[config.mk]
export PLATFORM = asap7
export DESIGN_NAME = audio_output_scheduler
export DESIGN_NICKNAME = d
export VERILOG_FILES = /design/src/rtl/audio_pkg.sv /design/src/rtl/sample_rate_divider.sv /design/src/rtl/audio_output_scheduler.sv
export SDC_FILE = /design/constraint.sdc
export NUM_CORES = 1
export LEC_CHECK = 0
export ABC_AREA = 1
export BUFFER_PORTS_ARGS = -buffer_cell BUFx2_ASAP7_75t_R
export CAP_MARGIN = 25
export CORE_MARGIN = 2
export CORE_UTILIZATION = 55
export CORNER = WC
export CTS_BUF_LIST = BUFx8_ASAP7_75t_R
export DETAILED_ROUTE_END_ITERATION = 10
export PLACE_DENSITY_LB_ADDON = 0.12
export SYNTH_ARGS = -nofsm -noshare
export SYNTH_HDL_FRONTEND = slang
export SYNTH_HIERARCHICAL = 1
export SYNTH_MINIMUM_KEEP_SIZE = 0
export SYNTH_SLANG_ARGS = --single-unit
[constraint.sdc]
# times in ps, capacitances in fF
create_clock -name c -period 1115 [get_ports c]
set_input_delay 167.25 -clock c [delete_from_list [all_inputs] [get_ports c]]
set_output_delay 167.25 -clock c [all_outputs]
set_load 0.5 [all_outputs]
[src/rtl/audio_pkg.sv]
// Shared types and constants for the audio output scheduler.
package audio_pkg;

    localparam int SAMPLE_W = 32;
    localparam int MIN_DIV  = 2;

    typedef enum logic [1:0] {
        ST_IDLE = 2'd0,
        ST_RUN  = 2'd1,
        ST_DONE = 2'd2
    } state_e;

endpackage

[src/rtl/sample_rate_divider.sv]
// Free-running period counter: pulses tick on the last cycle of each period
// and restarts from zero whenever clear is held.
module sample_rate_divider #(
    parameter int DIV_W = 16
) (
    input  logic             c,
    input  logic             r,
    input  logic             clear,
    input  logic [DIV_W-1:0] div_l,
    output logic             tick
);

    logic [DIV_W-1:0] cnt_q;
    logic [DIV_W-1:0] cnt_d;
    logic             wrap;

    always_comb begin
        wrap  = (cnt_q == (div_l - DIV_W'(1)));
        tick  = !clear && wrap;
        cnt_d = cnt_q + DIV_W'(1);
        if (clear || wrap) begin
            cnt_d = '0;
        end
    end

    always_ff @(posedge c) begin
        if (r) begin
            cnt_q <= '0;
        end else begin
            cnt_q <= cnt_d;
        end
    end

endmodule

[src/rtl/audio_output_scheduler.sv]
// Paces a one-entry sample buffer onto x at a programmable period, counting
// underruns and stopping after a programmed number of ticks.
module audio_output_scheduler
    import audio_pkg::*;
#(
    parameter int W     = SAMPLE_W,
    parameter int DIV_W = 16,
    parameter int LEN_W = 32,
    parameter int UC_W  = 16
) (
    input  logic             c,
    input  logic             r,
    input  logic             en,
    input  logic [DIV_W-1:0] div,
    input  logic [LEN_W-1:0] len,
    input  logic [W-1:0]     s_data,
    input  logic             s_valid,
    output logic             s_ready,
    output logic [W-1:0]     x,
    output logic             x_stb,
    output logic             busy,
    output logic             done,
    output logic [UC_W-1:0]  underrun_cnt
);

    state_e           state_q, state_d;
    logic [DIV_W-1:0] div_l_q, div_l_d;
    logic [LEN_W-1:0] len_l_q, len_l_d;
    logic [LEN_W-1:0] played_q, played_d;
    logic             buf_full_q, buf_full_d;
    logic [W-1:0]     buf_q, buf_d;
    logic [W-1:0]     x_q, x_d;
    logic             x_stb_q, x_stb_d;
    logic [UC_W-1:0]  underrun_q, underrun_d;
    logic             tick;
    logic             xfer;

    sample_rate_divider #(
        .DIV_W(DIV_W)
    ) u_div (
        .c    (c),
        .r    (r),
        .clear(state_q != ST_RUN),
        .div_l(div_l_q),
        .tick (tick)
    );

    assign s_ready      = (state_q == ST_RUN) && !buf_full_q;
    assign busy         = (state_q == ST_RUN);
    assign done         = (state_q == ST_DONE);
    assign x            = x_q;
    assign x_stb        = x_stb_q;
    assign underrun_cnt = underrun_q;
    assign xfer         = s_valid && s_ready;

    always_comb begin
        state_d    = state_q;
        div_l_d    = div_l_q;
        len_l_d    = len_l_q;
        played_d   = played_q;
        buf_full_d = buf_full_q;
        buf_d      = buf_q;
        x_d        = x_q;
        x_stb_d    = 1'b0;
        underrun_d = underrun_q;

        case (state_q)
            ST_IDLE: begin
                if (en) begin
                    state_d    = ST_RUN;
                    div_l_d    = (div < DIV_W'(MIN_DIV)) ? DIV_W'(MIN_DIV) : div;
                    len_l_d    = len;
                    played_d   = '0;
                    underrun_d = '0;
                    buf_full_d = 1'b0;
                end
            end
            ST_RUN: begin
                if (!en) begin
                    // Disable wins over a coincident tick: nothing is strobed out.
                    state_d    = ST_IDLE;
                    buf_full_d = 1'b0;
                end else begin
                    if (tick) begin
                        x_stb_d  = 1'b1;
                        played_d = played_q + LEN_W'(1);
                        if (buf_full_q) begin
                            x_d        = buf_q;
                            buf_full_d = 1'b0;
                        end else if (underrun_q != '1) begin
                            underrun_d = underrun_q + UC_W'(1);
                        end
                    end
                    // Only possible with an empty buffer, so it never collides with a drain.
                    if (xfer) begin
                        buf_full_d = 1'b1;
                        buf_d      = s_data;
                    end
                    if (tick && (len_l_q != '0) && (played_d == len_l_q)) begin
                        state_d    = ST_DONE;
                        buf_full_d = 1'b0;
                    end
                end
            end
            ST_DONE: begin
                buf_full_d = 1'b0;
                if (!en) begin
                    state_d = ST_IDLE;
                end
            end
            default: begin
                state_d    = ST_IDLE;
                buf_full_d = 1'b0;
            end
        endcase
    end

    always_ff @(posedge c) begin
        if (r) begin
            state_q    <= ST_IDLE;
            div_l_q    <= DIV_W'(MIN_DIV);
            len_l_q    <= '0;
            played_q   <= '0;
            buf_full_q <= 1'b0;
            buf_q      <= '0;
            x_q        <= '0;
            x_stb_q    <= 1'b0;
            underrun_q <= '0;
        end else begin
            state_q    <= state_d;
            div_l_q    <= div_l_d;
            len_l_q    <= len_l_d;
            played_q   <= played_d;
            buf_full_q <= buf_full_d;
            buf_q      <= buf_d;
            x_q        <= x_d;
            x_stb_q    <= x_stb_d;
            underrun_q <= underrun_d;
        end
    end

endmodule
==> run summary, run 1 <==
Filler Cells Inserted: 1603
final hold viol count: 0
final wirelength: 3.259 mm
type of origin of the critical path: flip-flop
clock latency on the worst-skew pair: 97 ps
DRT Pass-1 Iters: 4
GRT overflow: 0
Root Buffer: BUFx8
# port buffers: 135
Mapped Area: 166.7 um2
Crit path largest cell delay: 77 ps
global-route wire length before repair: 5.112 mm
Worst EP arrival: 1081 ps
DIE WIDTH: 21.41 um
wire length on M4: 287 um
register area share after synthesis: 0.3149
GR Util All Layers: 0.08634
worst vdd ir: 1.008 mV
Post-Syn Nets: 1460
WL M2: 1.327 mm
synth-to-layout area growth: 6.920%
Final WS setup: 101.6 ps
routed vias: 10939
worst-path cell chain: INVx1, NOR2x1, NAND3x2, NOR3x1, NAND2x1, NAND2x1, AOI21x1, NOR2x1, NAND2x1, NOR3x1, NAND3x2, NOR2x2, NAND2x2, NOR2x2, AND2x4, AOI21x1, NOR2x1, XOR2x1, NAND2x1, NOR2x1, NAND2x1, OAI21x1, AOI21x1
Max Cap Violations: 0
Final Total Pwr: 331.4 uW
dpl hpwl: 2.487 mm
vias in the first global route: 10058
setup TNS: 0 ps
largest fanout on the critical path: 13
post-cts resize count: 0
CP Buf/Inv Count: 1
Slew @ Worst Pin: 258.0 ps
Max stage delay cell, worst path: DFFHQNx1
Setup crit end kind: flip-flop
Die H: 21.41 um
CP delay by family, top: simple AND/OR/NAND/NOR gates
Final nets: 1503
post-synthesis cell count: 1376
routed wl M3: 1.537 mm
final critical-path share of the clock period: 0.9089
Setup violations, final: 0
area of the core: 294.9 um2
most frequent cells in the layout: DFFHQNx1 (180), NAND2x1 (177), INVx1 (173)
number of remaining DRC errors: 0
f_max: 0.9868 GHz
CTS Buffer Depth: 2
Mean Syn Cell Area: 0.1211 um2
CTS tree: built
status: finished, final reports clean
gp weighted congestion: 0.5893
crit path time final: 1013 ps
CTS HTree Levels: 4
FF+latch count, synth: 180
RSZ-0062 raised after global routing: no
I/O pin count: 136
PwrDens: 1860 nW/um2
required time of the critical path: 1183 ps
CTS clk-pin slew, worst paths: 29 ps
via-per-instance ratio: 7.026
Slew headroom: 0.1939
Slew Viols, Final: 0
CTS sink count: 180
setup bufs post-CTS: 0
Synth cell types: 36
ant diodes: 0
hold bufs inserted after CTS: 0
Core Rows: 63
leakage power: 2137 nW
Crit path top cell by count: NAND2x1
Final Skew: 8.536 ps
post-route ant nets: 0
critical path type: flip-flop to flip-flop
share of cells above drive strength 1: 0.3599
Warnings, synthesis: 33
per-cell routed wire length: 2.093 um
die area: 458.3 um2
pre-CTS WS: 116.3 ps
largest net degree at the start of global routing: 80
initial core utilization: 0.5652
initial DRC count: 170
most common cell after layout, fill and taps aside: DFFHQNx1
cts bufs inserted: 17
HP Class: flip-flop to flip-flop
## through the flow
stage	util	hold WS [ps]	cell area, um2	std cells
4_1_cts	0.6044	89.84	178.2	1557
2_1_floorplan	-	85.19	166.7	1376
3_3_place_gp	0.5822	88.42	171.7	1526
5_1_grt	0.6044	94.06	178.2	1557
3_5_place_dp	0.5822	89.83	171.7	1526
6_report	0.6044	90.48	178.2	1557
## sequential cells by signal, summed over array words and instances (netlist names)
signal,flops
played_q,32
u_div/cnt_q,16
x_stb,1
state_q,2
buf_full_q,1
x,32
div_l_q,16
buf_q,32
underrun_cnt,16
len_l_q,32
## cells in the mapped netlist (all sizes together)
master    n  share of area
AOI21    42          0.029
AO32     13         0.0091
AOI22     1        0.00087
NOR3     18          0.017
AND3     28          0.015
NOR2    160          0.094
INV     183          0.049
AO22     10         0.0079
OAI22     2         0.0017
OA211    65          0.045
AND4     12         0.0073
OA21     92          0.056
OR2       2         0.0010
AOI211    1         0.0010
NAND3    36          0.039
OR4       4         0.0024
OAI21    54          0.038
XOR2     45          0.044
NAND2   191           0.11
AO21     23          0.012
BUF     121          0.057
AND2     72          0.038
OR3      12         0.0063
XNOR2     7         0.0067
DFFHQN  180           0.31
OR5       2         0.0014
## layout make-up
cell class              count  area (um2)  share of cell area
inverters                 183       8.209             0.04606
clock buffers              18       3.149             0.01767
flip-flops and latches    180       52.49              0.2946
clock inverters            13       3.383             0.01898
repair buffers            145       10.67             0.05989
multi-input cells         892       96.62              0.5422
well taps                 126       3.674             0.02062
## layer usage
layer / share of wire / global-route usage / vias up
M5: 0.033 / 0.02230 / 0
M1: - / - / 4450
M2: 0.41 / 0.1959 / 5899
M3: 0.47 / 0.1693 / 486
M6: 0 / 0 / 0
M7: 0 / 0 / -
M4: 0.088 / 0.03284 / 104
## logic make-up after synthesis
family,synth area share
flops,0.3149
compound gates,0.2017
xor+xnor,0.05039
buf+inv,0.1053
simple gates,0.3276
## power by group
part	switching (mW)	leakage [nW]	internal [mW]
registers	0.00433	472	0.157
logic	0.0295	1580	0.0247
clock network	0.0636	87.8	0.0504
total	0.0974	2140	0.232
## final timing paths
check,start,end,slack (ps),cells after the start
worst max-delay path,div_l_q[4]$_SDFFE_PP0P_,state_q[0]$_SDFFE_PP0P_,102,23
worst min-delay path,underrun_cnt[15]$_SDFFE_PP0P_,underrun_cnt[15]$_SDFFE_PP0P_,90,1
worst max register to register,div_l_q[4]$_SDFFE_PP0P_,state_q[0]$_SDFFE_PP0P_,102,23
worst min register to register,underrun_cnt[15]$_SDFFE_PP0P_,underrun_cnt[15]$_SDFFE_PP0P_,90,1
(Power assumes the default switching activity.)
==> inputs of run 2 (changes only) <==
--- a/config.mk
+++ b/config.mk
@@ -14,6 +14,7 @@
 export CTS_BUF_LIST = BUFx8_ASAP7_75t_R
 export DETAILED_ROUTE_END_ITERATION = 10
 export PLACE_DENSITY_LB_ADDON = 0.12
+export REMOVE_ABC_BUFFERS = 1
 export SYNTH_ARGS = -nofsm -noshare
 export SYNTH_HDL_FRONTEND = slang
 export SYNTH_HIERARCHICAL = 1
==> run 2 against run 1 <==
- routed wire length unchanged
- combinational power barely moved
- critical path depth is 1 lower
- register-to-register slack improved by 2 ps
- sequential share of layout area rose by 0.16 points
- final cell count rose by 0.13%
- worst hold slack worse by 1.8 ps
- utilization decreased by 0.33 points
- largest power group unchanged
==> run summary, run 2 (synthesis results as in run 1) <==
routed vias: 10888 (was 10939)
worst vdd ir: 1.132 mV (was 1.008 mV)
die area: 458.3 um2 (unchanged)
final critical-path share of the clock period: 0.9073 (was 0.9089)
Max stage delay cell, worst path: DFFHQNx1 (unchanged)
Max Cap Violations: 0 (unchanged)
dpl hpwl: 2.476 mm (was 2.487 mm)
Setup crit end kind: flip-flop (unchanged)
Crit path largest cell delay: 77 ps (about the same)
I/O pin count: 136 (unchanged)
WL M2: 1.333 mm (was 1.327 mm)
total area of sequential cells: 52.49 um2 (unchanged)
cts bufs inserted: 17 (unchanged)
routed wl M3: 1.521 mm (was 1.537 mm)
required time of the critical path: 1183 ps (about the same)
CTS clk-pin slew, worst paths: 31 ps (was 29 ps)
critical path type: flip-flop to flip-flop (unchanged)
type of origin of the critical path: flip-flop (unchanged)
hold bufs inserted after CTS: 0 (unchanged)
Slew headroom: 0.1790 (was 0.1939)
GR Util All Layers: 0.08679 (was 0.08634)
area of the core: 294.9 um2 (unchanged)
CP delay by family, top: simple AND/OR/NAND/NOR gates (unchanged)
Final Total Pwr: 325.1 uW (was 331.4 uW)
GRT overflow: 0 (unchanged)
Final nets: 1504 (was 1503)
number of remaining DRC errors: 0 (unchanged)
clock latency on the worst-skew pair: 96 ps (was 97 ps)
final wirelength: 3.259 mm (unchanged)
area of the multi-input gates: 96.62 um2 (unchanged)
Filler Cells Inserted: 1645 (was 1603)
CTS HTree Levels: 4 (unchanged)
Crit path top cell by count: NOR2x2 (was NAND2x1)
largest fanout on the critical path: 13 (unchanged)
Final Skew: 7.849 ps (was 8.536 ps)
CTS Buffer Depth: 2 (unchanged)
most common cell after layout, fill and taps aside: DFFHQNx1 (unchanged)
crit path time final: 1012 ps (was 1013 ps)
setup bufs post-CTS: 0 (unchanged)
DRT Pass-1 Iters: 4 (unchanged)
DIE WIDTH: 21.41 um (unchanged)
Worst EP arrival: 1080 ps (was 1081 ps)
post-cts resize count: 0 (unchanged)
Root Buffer: BUFx8 (unchanged)
RSZ-0062 raised after global routing: no (unchanged)
per-cell routed wire length: 2.090 um (was 2.093 um)
post-route ant nets: 0 (unchanged)
gp weighted congestion: 0.5740 (was 0.5893)
HP Class: flip-flop to flip-flop (unchanged)
PwrDens: 1835 nW/um2 (was 1860 nW/um2)
sw frac: 0.2907 (was 0.2939)
Setup violations, final: 0 (unchanged)
initial core utilization: 0.5652 (unchanged)
share of cells above drive strength 1: 0.3608 (was 0.3599)
Max Used Layer: M5 (unchanged)
largest net degree at the start of global routing: 80 (unchanged)
ant diodes: 0 (unchanged)
Reg power frac: 0.497 (was 0.488)
setup TNS: 0 ps (unchanged)
CTS tree: built (unchanged)
Psw: 94.52 uW (was 97.39 uW)
status: finished, final reports clean (unchanged)
final hold viol count: 0 (unchanged)
Clock power frac: 0.331 (was 0.344)
f_max: 0.9885 GHz (was 0.9868 GHz)
via-per-instance ratio: 6.984 (was 7.026)
most frequent cells in the layout: DFFHQNx1 (180), NAND2x1 (177), INVx1 (173) (unchanged)
CP Buf/Inv Count: 1 (unchanged)
CTS sink count: 180 (unchanged)
wire length on M4: 280 um (was 287 um)
synth-to-layout area growth: 6.334% (was 6.920%)
Die H: 21.41 um (unchanged)
fin util: 0.6010 (was 0.6044)
leakage power: 2131 nW (was 2137 nW)
Core Rows: 63 (unchanged)
# port buffers: 135 (unchanged)
combinational share of power: 0.172 (was 0.168)
Slew Viols, Final: 0 (unchanged)
global-route wire length before repair: 5.135 mm (was 5.112 mm)
vias in the first global route: 10131 (was 10058)
Internal Pwr Total: 228.5 uW (was 231.9 uW)
initial DRC count: 230 (was 170)
worst-path cell chain: INVx1, NOR2x2, NAND2x2, NOR2x2, XOR2x2, XOR2x2, AOI21x1, NAND3x1, NOR3x1, NAND3x2, NOR2x2, NAND2x2, NOR2x2, AND2x4, AOI21x1, NOR2x1, XOR2x1, NAND2x1, NOR2x1, NAND2x1, OAI21x1, AOI21x1 (was INVx1, NOR2x1, NAND3x2, NOR3x1, NAND2x1, NAND2x1, AOI21x1, NOR2x1, NAND2x1, NOR3x1, NAND3x2, NOR2x2, NAND2x2, NOR2x2, AND2x4, AOI21x1, NOR2x1, XOR2x1, NAND2x1, NOR2x1, NAND2x1, OAI21x1, AOI21x1)
Slew @ Worst Pin: 262.7 ps (was 258.0 ps)
[run 2: cell types whose count changed in the layout (fill, tap and decap cells not counted), sizes merged]
| cell | previous run | this run |
|---|---|---|
| INV | 187 | 193 |
| CKINVDC | 9 | 5 |
[run 2: layer usage]
layer,up-vias,global-route usage
M6,0,0
M1,4451,-
M7,-,0
M2,5917,0.1967
M3,418,0.1672
M5,0,0.02413
M4,102,0.03546
[run 2: worst reg2reg max path, stage delays in order (launching register included)]
cell,delay [ps]
DFFHQNx1,77
INVx1,51
NOR2x2,54
NAND2x2,56
NOR2x2,38
XOR2x2,47
XOR2x2,50
AOI21x1,17
NAND3x1,38
NOR3x1,74
NAND3x2,69
NOR2x2,63
NAND2x2,52
NOR2x2,41
AND2x4,38
AOI21x1,19
NOR2x1,29
XOR2x1,47
NAND2x1,27
NOR2x1,20
NAND2x1,31
OAI21x1,22
AOI21x1,24
[run 2: cell type report]
cell class | instances | area share
Clock buffer | 17 | 0.01678
Clock inverter | 15 | 0.01399
Inverter | 183 | 0.04632
Multi-Input combinational cell | 892 | 0.5452
Sequential cell | 180 | 0.2962
Tap cell | 126 | 0.02073
Timing Repair Buffer | 146 | 0.06080
[run 2: final timing paths]
path / start / to / slack (ps) / depth (start not counted)
worst max register to register: div_l_q[1]$_SDFFE_PP1P_ / state_q[0]$_SDFFE_PP0P_ / 103 / 22
worst min-delay path: underrun_cnt[15]$_SDFFE_PP0P_ / underrun_cnt[15]$_SDFFE_PP0P_ / 89 / 1
worst max-delay path: div_l_q[1]$_SDFFE_PP1P_ / state_q[0]$_SDFFE_PP0P_ / 103 / 22
worst min register to register: underrun_cnt[15]$_SDFFE_PP0P_ / underrun_cnt[15]$_SDFFE_PP0P_ / 89 / 1
[run 2: power by group through the flow]
| stage | Sequential, mW | Combinational, mW | Clock, mW |
|---|---|---|---|
| floorplan | 0.167 | 0.0470 | 0 |
| finish | 0.162 | 0.0559 | 0.108 |
| detailed placement | 0.167 | 0.0562 | 0 |
| global placement | 0.167 | 0.0560 | 0 |
| global route | 0.162 | 0.0591 | 0.114 |
| CTS | 0.162 | 0.0564 | 0.109 |
[run 2: stage by stage]
stage / cells / setup slack (ps) / instance area, um2 / hold slack [ps]
after detailed placement: 1527 / 116.7 / 171.8 / 88.81
after global routing: 1559 / 59.86 / 177.2 / 92.41
after CTS: 1559 / 108.7 / 177.2 / 88.89
after floorplan: 1255 / 111.2 / 157.2 / 85.17
final: 1559 / 103.3 / 177.2 / 88.71
after global placement: 1527 / 129.2 / 171.8 / 88.44
